**config.mk**
```make
export PLATFORM = asap7
export DESIGN_NAME = counting_seq_emitter
export DESIGN_NICKNAME = d
export VERILOG_FILES = /design/src/rtl/counting_defs.sv /design/src/rtl/counting_seq_emitter_counter.sv /design/src/rtl/counting_seq_emitter.sv
export SDC_FILE = /design/constraint.sdc
export NUM_CORES = 1
export LEC_CHECK = 0
export BUFFER_PORTS_ARGS = -buffer_cell BUFx3_ASAP7_75t_R
export CAP_MARGIN = 0
export CORE_MARGIN = 1
export CORE_UTILIZATION = 50
export CORNER = BC
export CTS_CLUSTER_DIAMETER = 5
export DETAILED_ROUTE_END_ITERATION = 16
export PLACE_DENSITY = 0.76
export SLEW_MARGIN = 10
export SYNTH_ARGS = -nofsm -noshare
export SYNTH_HDL_FRONTEND = slang
export SYNTH_SLANG_ARGS = --single-unit
export TNS_END_PERCENT = 30
```
**constraint.sdc**
```tcl
# times in ps, capacitances in fF
create_clock -name clk -period 169 [get_ports clk]
set_input_delay 16.9 -clock clk [delete_from_list [all_inputs] [get_ports clk]]
set_output_delay 16.9 -clock clk [all_outputs]
set_load 0.5 [all_outputs]
```
**src/rtl/counting_defs.sv**
```systemverilog
// counting_defs
//   Shared definitions for the counting symbol stream. The symbol codes are
//   common to the emitter and the counting detector. The emitter state
//   encoding is kept here as well, so that checkers and debug logic can
//   decode the state register.
package counting_defs;

  // 2-bit symbol codes on the num stream
  localparam logic [1:0] SYM_IDLE = 2'b00;
  localparam logic [1:0] SYM_A    = 2'b01;
  localparam logic [1:0] SYM_B    = 2'b10;
  localparam logic [1:0] SYM_C    = 2'b11;

  // Emitter FSM states (3-bit encoding)
  typedef enum logic [2:0] {
    ST_IDLE = 3'd0,
    ST_PAD  = 3'd1,
    ST_LEAD = 3'd2,
    ST_MID  = 3'd3,
    ST_TAIL = 3'd4,
    ST_FIN  = 3'd5
  } emit_state_e;

  // Symbol presented on num_out while the emitter sits in a given state.
  // IDLE and FIN present no symbol, so they map to SYM_IDLE.
  function automatic logic [1:0] sym_for_state(input emit_state_e st);
    logic [1:0] sym;
    case (st)
      ST_PAD:  sym = SYM_IDLE;
      ST_LEAD: sym = SYM_A;
      ST_MID:  sym = SYM_B;
      ST_TAIL: sym = SYM_C;
      default: sym = SYM_IDLE;
    endcase
    return sym;
  endfunction

  // True for the states that present a symbol to the consumer
  function automatic logic state_has_symbol(input emit_state_e st);
    logic v;
    case (st)
      ST_PAD, ST_LEAD, ST_MID, ST_TAIL: v = 1'b1;
      default:                          v = 1'b0;
    endcase
    return v;
  endfunction

endpackage

```
**src/rtl/counting_seq_emitter_counter.sv**
```systemverilog
// load_down_counter
//   Loadable down counter used to count the remaining pad and lead symbols.
//   Ports:
//     clk, reset  : clock and synchronous active-high reset (clears count)
//     load        : load load_val (has priority over dec)
//     load_val    : value to load
//     dec         : decrement by one; saturates at zero and never wraps
//     is_last     : count equals one, i.e. the current symbol is the last
//   W must be at least 2.
module load_down_counter #(
  parameter int W = 4
) (
  input  logic         clk,
  input  logic         reset,
  input  logic         load,
  input  logic [W-1:0] load_val,
  input  logic         dec,
  output logic         is_last
);

  localparam logic [W-1:0] ONE  = {{(W-1){1'b0}}, 1'b1};
  localparam logic [W-1:0] ZERO = {W{1'b0}};

  logic [W-1:0] cnt_r;

  // Count register: load, otherwise saturating decrement
  always_ff @(posedge clk) begin
    if (reset) begin
      cnt_r <= ZERO;
    end else if (load) begin
      cnt_r <= load_val;
    end else if (dec && (cnt_r != ZERO)) begin
      cnt_r <= cnt_r - ONE;
    end else begin
      cnt_r <= cnt_r;
    end
  end

  assign is_last = (cnt_r == ONE);

endmodule

```
**src/rtl/counting_seq_emitter.sv**
```systemverilog
// counting_seq_emitter
//   Transmit side of the 2-bit symbol stream consumed by the counting
//   detector. A start request produces pad_cnt idle symbols (00), then
//   max(rep_cnt,1) lead symbols (01), one 10 and one 11, with a valid/ready
//   handshake so that the consumer can stall the stream.
//   Ports:
//     clk, reset : clock and synchronous active-high reset
//     start      : request a new sequence (accepted only in IDLE)
//     pad_cnt    : number of 00 symbols, sampled when start is accepted
//     rep_cnt    : number of 01 symbols (0 acts as 1), sampled with start
//     abort      : cancel the running sequence, no done pulse
//     num_out    : current symbol, 00 whenever out_valid is low
//     out_valid  : num_out holds a symbol to transfer
//     out_ready  : consumer accepts; transfer on out_valid && out_ready
//     busy       : a sequence is in progress (including the FIN cycle)
//     done       : one-cycle pulse after the final 11 has transferred
module counting_seq_emitter
  import counting_defs::*;
#(
  parameter int PAD_W = 4,
  parameter int REP_W = 3
) (
  input  logic             clk,
  input  logic             reset,
  input  logic             start,
  input  logic [PAD_W-1:0] pad_cnt,
  input  logic [REP_W-1:0] rep_cnt,
  input  logic             abort,
  output logic [1:0]       num_out,
  output logic             out_valid,
  input  logic             out_ready,
  output logic             busy,
  output logic             done
);

  emit_state_e      state_r;
  emit_state_e      next_state_s;
  logic             xfer_s;
  logic             pad_load_s;
  logic             pad_dec_s;
  logic             pad_last_s;
  logic             rep_load_s;
  logic             rep_dec_s;
  logic             rep_last_s;
  logic [REP_W-1:0] rep_load_val_s;

  assign xfer_s = out_valid && out_ready;

  // A lead count of zero still emits one 01 symbol
  assign rep_load_val_s = (rep_cnt == {REP_W{1'b0}}) ? {{(REP_W-1){1'b0}}, 1'b1} : rep_cnt;

  load_down_counter #(.W(PAD_W)) u_pad_cnt (
    .clk      (clk),
    .reset    (reset),
    .load     (pad_load_s),
    .load_val (pad_cnt),
    .dec      (pad_dec_s),
    .is_last  (pad_last_s)
  );

  load_down_counter #(.W(REP_W)) u_rep_cnt (
    .clk      (clk),
    .reset    (reset),
    .load     (rep_load_s),
    .load_val (rep_load_val_s),
    .dec      (rep_dec_s),
    .is_last  (rep_last_s)
  );

  // Next-state and counter control; abort outranks a coincident transfer
  always_comb begin
    next_state_s = state_r;
    pad_load_s   = 1'b0;
    pad_dec_s    = 1'b0;
    rep_load_s   = 1'b0;
    rep_dec_s    = 1'b0;
    case (state_r)
      ST_IDLE: begin
        if (start) begin
          pad_load_s = 1'b1;
          rep_load_s = 1'b1;
          if (pad_cnt == {PAD_W{1'b0}}) begin
            next_state_s = ST_LEAD;
          end else begin
            next_state_s = ST_PAD;
          end
        end else begin
          next_state_s = ST_IDLE;
        end
      end
      ST_PAD: begin
        if (abort) begin
          next_state_s = ST_IDLE;
        end else if (xfer_s) begin
          pad_dec_s = 1'b1;
          if (pad_last_s) begin
            next_state_s = ST_LEAD;
          end else begin
            next_state_s = ST_PAD;
          end
        end else begin
          next_state_s = ST_PAD;
        end
      end
      ST_LEAD: begin
        if (abort) begin
          next_state_s = ST_IDLE;
        end else if (xfer_s) begin
          rep_dec_s = 1'b1;
          if (rep_last_s) begin
            next_state_s = ST_MID;
          end else begin
            next_state_s = ST_LEAD;
          end
        end else begin
          next_state_s = ST_LEAD;
        end
      end
      ST_MID: begin
        if (abort) begin
          next_state_s = ST_IDLE;
        end else if (xfer_s) begin
          next_state_s = ST_TAIL;
        end else begin
          next_state_s = ST_MID;
        end
      end
      ST_TAIL: begin
        if (abort) begin
          next_state_s = ST_IDLE;
        end else if (xfer_s) begin
          next_state_s = ST_FIN;
        end else begin
          next_state_s = ST_TAIL;
        end
      end
      ST_FIN: begin
        next_state_s = ST_IDLE;
      end
      default: begin
        next_state_s = ST_IDLE;
      end
    endcase
  end

  // State register
  always_ff @(posedge clk) begin
    if (reset) begin
      state_r <= ST_IDLE;
    end else begin
      state_r <= next_state_s;
    end
  end

  // Registered outputs decoded from the next state, so they always
  // describe the state the FSM is in during the following cycle
  always_ff @(posedge clk) begin
    if (reset) begin
      num_out   <= SYM_IDLE;
      out_valid <= 1'b0;
      busy      <= 1'b0;
      done      <= 1'b0;
    end else begin
      num_out   <= sym_for_state(next_state_s);
      out_valid <= state_has_symbol(next_state_s);
      busy      <= (next_state_s != ST_IDLE);
      done      <= (next_state_s == ST_FIN);
    end
  end

endmodule

```
Word level (Yosys, flattened, before mapping). Index checks and enable logic that the tools add are counted. Widths: inputs -> output; s select.

Register bits: 15. Bits of input ports: 12. Output and inout bits: 5. Word-level logic and storage cells: 58.

Add/subtract/negate cells: 2. Equal/unequal tests: 11. Mux-type cells: 26. Reduce and logical (&&, ||, !) cells: 12.

Operators with widths (number): $mux 3 (11); $pmux 3 s5 (1); $eq 3x2->1 const B (4); $eq 3x1->1 const B (3); $eq 3x3->1 const B (3); $mux 1 (9); $mux 4 (2); $logic_not 3->1 (2); $pmux 2 s3 (1); $reduce_bool 3->1 (2); $eq 4x1->1 const B (1); $logic_not 4->1 (1); $mux 2 (2); $reduce_bool 2->1 (2); $reduce_bool 4->1 (1); $reduce_or 4->1 (1); $sub 4x1->4 const B (1); $logic_and 1x1->1 (3); $sub 3x1->3 const B (1).

Logic depth before layout (Yosys ltp). Gate-level depths: netlist (run 1).

Depth in word-level cells: 8. Gate-level depth with buffers: 5.

By module. From an unflattened synthesis (run 1), not the netlist that was laid out.

Cells, all modules: 107. Area total of the unflattened synthesis: 12.699 um^2.

Modules (own cells, without submodules): counting_seq_emitter (instances 1, cells an instance 57, area an instance 6.794 um^2, sequential area each 2.333 um^2); load_down_counter at u_pad_cnt (instances 1, cells an instance 29, area an instance 3.455 um^2, sequential area each 1.166 um^2); load_down_counter at u_rep_cnt (instances 1, cells an instance 21, area an instance 2.449 um^2, sequential area each 0.875 um^2).

Least setup slack after synthesis (run 1). OpenSTA, ideal clock, no wires.

Path type: register to register. Start point: register state_r[1]. End point: register busy. Library setup time: 15.1 ps. Arrival: 162.1 ps. Data required time: 153.9 ps. Setup slack: -8.2 ps. Cell stages (with the launch flop): 6. Path buffers: 0. Cell sequence: DFFHQNx1 AND2x2 AND5x1 AO211x2 OR3x4 OA21x2.

Cells in the longest elaborated chain, start to end: 3. Elaborated cells between the ends (all ways): 7. Classes of those cells: eq/ne: 4; mux: 1; reduce/logical: 2.

RTL lines: from (decl) (line counting_seq_emitter.sv:36) `emit_state_e state_r;`; from (signal assigned) (line counting_seq_emitter.sv:151) `state_r <= next_state_s;`; $eq 3x3->1 (tied with other cells) (line counting_seq_emitter.sv:77) `case (state_r)`; $pmux 3 s5 (*) (line counting_seq_emitter.sv:77); $reduce_bool 3->1 (*) (line counting_seq_emitter.sv:166) `busy <= (next_state_s != ST_IDLE);`; to (signal assigned) (line counting_seq_emitter.sv:166); to (decl) (line counting_seq_emitter.sv:32) `output logic busy,`.

Every way passes the cells marked *; elsewhere a longest branch is shown, timed or not. A chain may end at the register's enable or synchronous reset.

Worst setup path after layout (run 1).
Start point: register state_r[1]. End point: register u_rep_cnt.cnt_r[0].

Cells in the longest elaborated chain, start to end: 4. Elaborated cells between the ends (all ways): 7. Classes of those cells: eq/ne: 1; mux: 3; reduce/logical: 3.

RTL lines: $eq 3x2->1 (line counting_seq_emitter.sv:77); $mux 1 (line counting_seq_emitter.sv:77); $logic_and 1x1->1 (line counting_seq_emitter_counter.sv:32) `end else if (dec && (cnt_r != ZERO)) begin`; $reduce_bool 2->1 (no source line); to (signal assigned) (line counting_seq_emitter_counter.sv:31) `cnt_r <= load_val;`; to (signal assigned) (line counting_seq_emitter_counter.sv:33) `cnt_r <= cnt_r - ONE;`; to (signal assigned) (line counting_seq_emitter_counter.sv:35) `cnt_r <= cnt_r;`; to (decl) (line counting_seq_emitter_counter.sv:24) `logic [W-1:0] cnt_r;`.

Several ways; a longest one is shown, not always the timed one.

==> impl_metrics.toml, run 1 <==
[yosys]
ys_ff_latch = 15
synth_cell_types = 27
avgSynthCellArea_um2 = 0.126
yosysWarnings = 1
seq_area_frac_synth = 0.337
synth-main-ff-cell = "DFFHQNx1"
synthCells = 103
syn-cell-area_um2 = 13.0
async_flop_share = 0
postSynthNetCount = 115

[clocking]
clk_pin_slew_ps = 21
cts_tree = "done"
cts-root-buf = "BUFx2"
numCtsBuffers = 3
clkLatencyLatePin_ps = 32
clock-sinks = 15
cts_max_path_buffers = 2
htreeDepth = 1

[place]
gp_congestion = 0.494
dp_hpwl_um = 193
place_ws_ps = -6.13
io_buffers = 16

[grt]
grt_use_m3 = 0.131
grt_pass1_vias = 1060
grt_max_degree = 13
groute.layer.m2.usage = 0.132
grtUsageTotal = 0.0645
overflow = 0
grt_pass1_wl_um = 420
grt_busiest_layer = "M2"
grt_use_m4 = 0.0209

[die]
die_x_um = 7.10
start_util = 0.532
io-pin-count = 17
core_area_um2 = 24.4
rows = 18
die_h_um = 7.10
die_area_um2 = 50.4

[route]
wirelength_um = 247
final_antenna_net_count = 0
firstDrtPassIters = 2
route.detailed.drc = 0
viasPerCell = 5.98
routedWlPerCell_um = 1.43
num_vias = 1034
drt_iter0_markers = 22

[setup_path]
worstPathRequired_ps = 195
path_max_fanout = 6
cp_cell_sequence = "NOR2x2 > AND5x2 > BUFx3 > AND3x1 > OR3x1 > OA211x2"
r2r-start = "state_r[1]"
start_kind = "flop"
setup.worst_path.class = "flop to flop"
cp_num_buf_inv = 1
crit_arrival_ps = 195
critPathMaxStageDelay_ps = 54
crit_start = "state_r[1]"
setup.worst_path.end_class = "flop"
slowest_stage = "DFFHQNx2"
crit_family = "simple AND/OR/NAND/NOR gates"

[sta]
period_needed_ps = 169
setup_viol = 0
rsz0062_at_grt = "true"
hold_violations = 0
drv_slew = 0
post-route-period-util = 1.00
worst_pin_slew_ps = 63.7
fin_skew_ps = 2.82
timing.final.ws_setup_ps = 0.0775
fmax_mhz = 5920
maxSlewHeadroom = 0.801

[cells_and_area]
nets = 150
drive_gt1_frac = 0.526
area_delta_synth_final_pct = 34.6
n_antenna_cell = 0

[power_and_ir_drop]
power_switching_share = 0.260
p_comb_frac = 0.235
power_frac_seq = 0.444
vdd_ir_drop_max_mv = 11.0
leakage_nw = 11.8
p_switching_uw = 88.0
p_clk_frac = 0.321
p_total_uw = 339
intPower_uw = 251
power_density_nw_per_um2 = 19400

[flow_run]
drv_cap = 0

[min_path]
worstHoldStart = "reset"
holdCritPathClass = "input pin to flop"

[status]
outcome = "finished clean"
==> sequential cells by signal (all words and copies together), names as in the netlist <==
register / count
state_r: 3
done: 1
u_pad_cnt.cnt_r: 4
busy: 1
out_valid: 1
num_out: 2
u_rep_cnt.cnt_r: 3
==> cell families (layout without fill, tap and decap cells) <==
family,after synthesis,after routing,share of synthesized area
AND/OR/NAND/NOR,45,45,0.356
flip-flops,15,15,0.337
AO/OA/AOI/OAI,25,25,0.238
buffers and inverters,18,52,0.0696
==> synth_stat cells, types with 2 or more instances <==
cell       n  share of area
OR3x1      3          0.020
AND5x1     2          0.018
OA21x2     8          0.063
BUFx2      3          0.017
AND2x2     8          0.054
INVx1     14          0.047
OA211x2    4          0.036
AO21x1     2          0.013
AND4x2     4          0.036
AOI211x1   2          0.027
AOI21x1    3          0.027
NOR2x1     5          0.034
AND4x1     3          0.024
AND3x1     5          0.034
OR4x1      4          0.031
DFFHQNx1  15           0.34
AO32x1     2          0.018
OAI21x1    2          0.018
NAND2x1    6          0.040
==> per-stage QoR <==
stage	TNS [ps]	cell area, um^2	util	hold WS, ps	std cells
3_5_place_dp	-21.0	16.4	0.670	27.4	164
6_report	0	17.5	0.716	1.61	173
5_1_grt	-21.7	17.5	0.716	1.15	173
3_3_place_gp	-10.9	16.4	0.670	27.4	164
2_1_floorplan	-12.6	13.0	-	11.6	103
4_1_cts	-1.96	17.1	0.701	1.25	171
==> worst register-to-register path: cells and delay by family, from the launching register on <==
family / cells / stage delay (ps)
buffers and inverters: 1 / 16
and+or+nand+nor: 4 / 74
AOI/OAI and AO/OA: 1 / 19
DFF: 1 / 54
==> placed cells by master (no fill, tap or decap) <==
master | Yosys | final
AO32x1 | 2 | 2
NOR2x1 | 5 | 5
NOR3x1 | 1 | 1
AND4x2 | 4 | 4
AND5x2 | 1 | 2
OR5x1 | 1 | 1
NOR2x2 | 1 | 1
BUFx2 | 3 | 5
DFFHQNx1 | 15 | 12
AO31x2 | 1 | 1
DFFHQNx2 | 0 | 3
BUFx3 | 0 | 29
OR3x4 | 1 | 1
OR3x1 | 3 | 3
AND3x1 | 5 | 5
AND2x2 | 8 | 8
AO211x2 | 1 | 1
BUFx12 | 0 | 1
INVx2 | 0 | 1
INVx3 | 1 | 1
OAI21x1 | 2 | 2
OR4x1 | 4 | 4
AOI21x1 | 3 | 3
AND4x1 | 3 | 3
INVx1 | 14 | 13
OA21x2 | 8 | 8
NAND2x1 | 6 | 6
BUFx6f | 0 | 2
AOI211x1 | 2 | 2
AO21x1 | 2 | 2
AND5x1 | 2 | 1
OA211x2 | 4 | 4
==> power groups by stage <==
stage | logic, mW | clock network [mW] | registers [mW]
floorplan | 0.0510 | 0 | 0.155
global placement | 0.0756 | 0 | 0.155
detailed placement | 0.0764 | 0 | 0.155
CTS | 0.0776 | 0.110 | 0.150
global route | 0.0828 | 0.115 | 0.151
finish | 0.0796 | 0.109 | 0.150
==> final timing paths <==
kind                        end  slack, ps  cells past startpoint
max          u_rep_cnt.cnt_r[0]       0.08                      6
min          u_pad_cnt.cnt_r[0]          2                      3
max reg2reg  u_rep_cnt.cnt_r[0]       0.08                      6
min reg2reg  u_pad_cnt.cnt_r[1]         63                      3
==> repair_timing <==
item / in CTS / in global routing
gates resized for setup: 0 / 3
endpoints found under the setup margin: 3 / 8
hold buffers: 2 / 0
pin swaps: 2 / 13
endpoints found under the hold margin: 2 / 0
setup buffers: 1 / 2
==> layout make-up <==
cell class                 count  area (um^2)
clock buffer                   4        0.452
timing repair buffer          33         2.97
tap                           36         1.05
multi-input combinational     70         7.89
sequential                    15         4.42
fill                         133         6.93
inverter                      15        0.700
==> metal layers <==
layer / wire length, um / share of wire
M7: 0 / 0
M6: 0 / 0
M5: 13 / 0.053
M4: 18 / 0.073
M3: 123 / 0.50
M2: 93 / 0.38
Note: power is estimated with default switching activity, not from simulation.
==> run 2: changes to the inputs <==
- clock period: 169 -> 150 ps (I/O delays scaled with it)
==> run 2 against run 1 <==
The flow now finishes with violations (setup timing). First-iteration DRC count is 73% lower. Utilization is 0.48 points higher. Clock skew is 0.51 ps lower. Global-route usage is 0.15 points lower. Clock-buffer cell count stayed put. Sequential power is 13% higher. Cell count is 2.3% higher. Largest power group unchanged. Highest routed layer unchanged.
==> impl_metrics.toml, run 2 (same netlist as run 1, synthesis figures left out) <==
[cells_and_area]
top_register = "u_pad_cnt.cnt_r"
n_antenna_cell = 0
post-route-util = 0.721
final_cell_mix = "BUFx3, INVx1, DFFHQNx1, AND2x2, OA21x2"
final_common_cell = "BUFx3"
drive_gt1_frac = 0.532
largest_reg_flops = 4
multiInputGateArea_um2 = 7.89
nets = 154
final.fill_count = 143
final_cell_count_no_fill = 177
seqCellArea_um2 = 4.40
area_delta_synth_final_pct = 35.5
top_regs = "u_pad_cnt.cnt_r: 4 flops, state_r: 3 flops, u_rep_cnt.cnt_r: 3 flops"

[route]
route.detailed.drc = 0
routedWlPerCell_um = 1.36
final_antenna_net_count = 0
firstDrtPassIters = 2
drt_iter0_markers = 6
wirelength_um = 240
num_vias = 1079
viasPerCell = 6.10

[place]
dp_hpwl_um = 204
io_buffers = 16
dp_cells = 170
gp_congestion = 0.511

[sta]
fmax_mhz = 5920
setup_viol = 13
fin_skew_ps = 2.31
rsz0062_at_grt = "true"
worst_pin_slew_ps = 58.6
hold_violations = 0
finalSetupTns_ps = -157
timing.final.ws_setup_ps = -19.0
maxSlewHeadroom = 0.817
drv_slew = 0
period_needed_ps = 169
post-route-period-util = 1.13

[clocking]
cts-root-buf = "BUFx2"
htreeDepth = 1
clk_pin_slew_ps = 21
clkLatencyLatePin_ps = 32
cts_tree = "done"
cts_max_path_buffers = 2
clock-sinks = 15
numCtsBuffers = 3

[grt]
grt_pass1_vias = 1092
grt_max_degree = 13
grtUsageTotal = 0.0630
overflow = 0
grt_pass1_wl_um = 416

[status]
violations = "setup timing"
outcome = "complete, but fails checks"

[die]
start_util = 0.532
io-pin-count = 17
rows = 18
core_area_um2 = 24.4
die_h_um = 7.10
die_area_um2 = 50.4
die_x_um = 7.10

[setup_path]
start_kind = "flop"
setup.worst_path.end_class = "flop"
worstPathRequired_ps = 181
setup.worst_path.class = "flop to flop"
crit_arrival_ps = 200
path_max_fanout = 6
r2r_slack_ps = -19

[min_path]
holdCritPathClass = "input pin to flop"

[flow_run]
drv_cap = 0

[power_and_ir_drop]
leakage_nw = 12.0
power_density_nw_per_um2 = 19700
vdd_ir_drop_max_mv = 8.38
-- run 2: what timing repair did --
action,CTS,global route
setup buffers,0,1
pin swaps,3,7
hold buffers,2,0
gates resized for setup,0,1
endpoints found under the hold margin,2,0
setup endpoints to repair,13,13
-- run 2: final cells by class --
class / instances / area share
Timing Repair Buffer: 37 / 0.186
Multi-Input combinational cell: 70 / 0.448
Sequential cell: 15 / 0.250
Clock buffer: 4 / 0.0166
Inverter: 15 / 0.0398
Tap cell: 36 / 0.0597
-- run 2: final timing paths --
| path | from | endpoint | cells past startpoint |
|---|---|---|---|
| setup / recovery | state_r[1] | busy | 5 |
| hold / removal | reset | u_pad_cnt.cnt_r[0] | 3 |
| setup reg to reg | state_r[1] | busy | 5 |
| hold reg to reg | u_pad_cnt.cnt_r[1] | u_pad_cnt.cnt_r[1] | 3 |
-- run 2: power by group --
part / total, mW / switching [mW] / leakage [nW] / internal [mW]
sequential: 0.169 / 0.00812 / 2.52 / 0.161
combinational: 0.0923 / 0.0405 / 9.25 / 0.0517
clock: 0.0851 / 0.0495 / 0.174 / 0.0356
-- run 2: per-layer routing --
layer / global-route usage / wire length (um)
M3: 0.141 / 124
M4: 0.0217 / 19
M7: 0 / 0
M2: 0.120 / 85
M5: 0.0213 / 11
M6: 0 / 0
-- run 2: stage by stage --
stage               setup WS, ps  hold WS, ps  cell area [um^2]  power, mW
global placement           -19.3         25.8              17.1      0.264
global route               -20.6        0.537              17.6      0.355
detailed placement         -21.2         25.5              17.1      0.265
finish                     -19.0        0.837              17.6      0.347
floorplan                  -23.2         9.73              13.2      0.233
CTS                        -18.2        0.996              17.5      0.346
-- run 2: critical path, cell delays in order, from the launching register on --
cell and delay (ps):
DFFHQNx2 56, AND2x2 21, AND5x2 18, AO211x2 21
OR3x4 34, OA21x2 18
==> run 3: changes to the inputs <==
- CORE_UTILIZATION: 50 -> 40
- PLACE_DENSITY: 0.76 -> unset
- SYNTH_HIERARCHICAL: unset -> 1
- SYNTH_MINIMUM_KEEP_SIZE: unset -> 0
==> run 3 against run 2 <==
The flow still finishes with violations (setup timing). Global-route usage down 0.38 points. Power rose by 14%. Fmax decreased by 3.3%. Sequential power hardly changed. Combinational power rose by 15%.
==> impl_metrics.toml, run 3 <==
[cells_and_area]
top_register = "u_pad_cnt/cnt_r"
final_cell_count_no_fill = 196
multiInputGateArea_um2 = 7.68
final_cell_mix = "BUFx3, INVx1, DFFHQNx1, AND3x1, OA21x2"
final_common_cell = "BUFx3"
area_delta_synth_final_pct = 48.6
nets = 169
final.fill_count = 179
drive_gt1_frac = 0.558
design_area_um2 = 18.9
post-route-util = 0.628
top_regs = "u_pad_cnt/cnt_r: 4 flops, state_r: 3 flops, u_rep_cnt/cnt_r: 3 flops"
seqCellArea_um2 = 4.37
largest_reg_flops = 4
n_antenna_cell = 0

[clocking]
clk_pin_slew_ps = 21
htreeDepth = 1
clock-sinks = 15
numCtsBuffers = 3
clkLatencyLatePin_ps = 32
cts_max_path_buffers = 2
cts-root-buf = "BUFx2"
cts_tree = "done"

[die]
core_area_um2 = 30.0
die_x_um = 7.63
die_area_um2 = 58.3
start_util = 0.423
io-pin-count = 17
rows = 20
die_h_um = 7.63

[setup_path]
setup.worst_path.end_class = "flop"
critPathMaxStageDelay_ps = 40
setup.worst_path.class = "flop to flop"
slowest_stage = "DFFHQNx1"
crit_arrival_ps = 200
start_kind = "flop"
cp_cell_sequence = "INVx1 > AND4x2 > AND3x4 > AND3x4 > AND3x1 > OA21x2 > OA21x2"
path_max_fanout = 3
worstPathRequired_ps = 175

[route]
num_vias = 1084
final_antenna_net_count = 0
routedWlPerCell_um = 1.34
viasPerCell = 5.53
firstDrtPassIters = 4
drt_iter0_markers = 30
route.detailed.drc = 0
wirelength_um = 262

[yosys]
async_flop_share = 0
netlist.area_leader.share = 0.344
yosysWarnings = 34
avgSynthCellArea_um2 = 0.119
synth_common_cells = "INVx1, DFFHQNx1, AND3x1"
synthCells = 107
seq_area_frac_synth = 0.344
synth_cell_types = 30
synth-main-ff-cell = "DFFHQNx1"
synth_area_leaders = "DFFHQNx1, INVx1, AND3x1"
synth_top_area_cell = "DFFHQNx1"
ys_ff_latch = 15
postSynthNetCount = 119
yosysMostFrequentCell = "INVx1"
syn-cell-area_um2 = 12.7

[sta]
fmax_mhz = 5720
hold_violations = 0
drv_slew = 0
finalSetupTns_ps = -191
setup_viol = 13
timing.final.ws_setup_ps = -24.8
post-route-period-util = 1.17
fin_skew_ps = 2.49
whs_ps = 3.64
maxSlewHeadroom = 0.907
period_needed_ps = 175
rsz0062_at_grt = "true"
worst_pin_slew_ps = 29.7

[power_and_ir_drop]
vdd_ir_drop_max_mv = 7.55
p_total_uw = 395
power_density_nw_per_um2 = 20900
leakage_nw = 13.3

[status]
outcome = "complete, but fails checks"
violations = "setup timing"

[min_path]
holdCritPathClass = "input pin to flop"

[grt]
grtUsageTotal = 0.0592
overflow = 0
grt_max_degree = 10
grt_pass1_wl_um = 449
grt_pass1_vias = 1076

[place]
dp_hpwl_um = 206
gp_congestion = 0.494
place_ws_ps = -30.0
io_buffers = 16
postPlaceCellArea_um2 = 17.6
dp_cells = 186

[flow_run]
drv_cap = 0
-- run 3: critical path: cells and delay by family, from the launching register on --
family,cells,cell delay [ps]
DFF,1,40
AOI/OAI and AO/OA,2,30
and+or+nand+nor,4,86
buffers and inverters,1,11
-- run 3: area by class of cell --
class                           count  area share
Sequential cell                    15       0.232
Tap cell                           40      0.0618
Inverter                           22      0.0541
Clock buffer                        4      0.0240
Multi-Input combinational cell     69       0.407
Timing Repair Buffer               46       0.221
-- run 3: power breakdown --
group | switching, mW | total, mW | internal (mW)
Sequential | 0.00508 | 0.166 | 0.161
Clock | 0.0505 | 0.122 | 0.0718
Combinational | 0.0458 | 0.106 | 0.0606
Total | 0.101 | 0.395 | 0.294
-- run 3: logic make-up (layout without fill, tap and decap cells) --
family	count (synthesis)	after routing	share of synthesized area
buffers and inverters	23	72	0.0838
AO/OA/AOI/OAI	27	27	0.241
AND/OR/NAND/NOR	42	42	0.331
flip-flops	15	15	0.344
-- run 3: what timing repair did --
action	4_1_cts	5_1_grt
gates resized for setup	4	8
setup endpoints to repair	13	13
setup buffers	1	1
hold buffers	4	0
pin swaps	7	9
hold endpoints to repair	4	0
-- run 3: final timing paths --
kind	startpoint	to	slack, ps	depth (start not counted)
worst max-delay path	state_r[0]	u_pad_cnt/cnt_r[2]	-25	7
worst min register to register	u_rep_cnt/cnt_r[2]	u_rep_cnt/cnt_r[2]	53	2
worst min-delay path	reset	u_pad_cnt/cnt_r[3]	4	3
worst max register to register	state_r[0]	u_pad_cnt/cnt_r[2]	-25	7
-- run 3: layer usage --
metal / track usage / wire length (um)
M7: 0 / 0
M6: 0 / 0
M5: 0.0289 / 11
M4: 0.0134 / 16
M3: 0.117 / 125
M2: 0.130 / 108
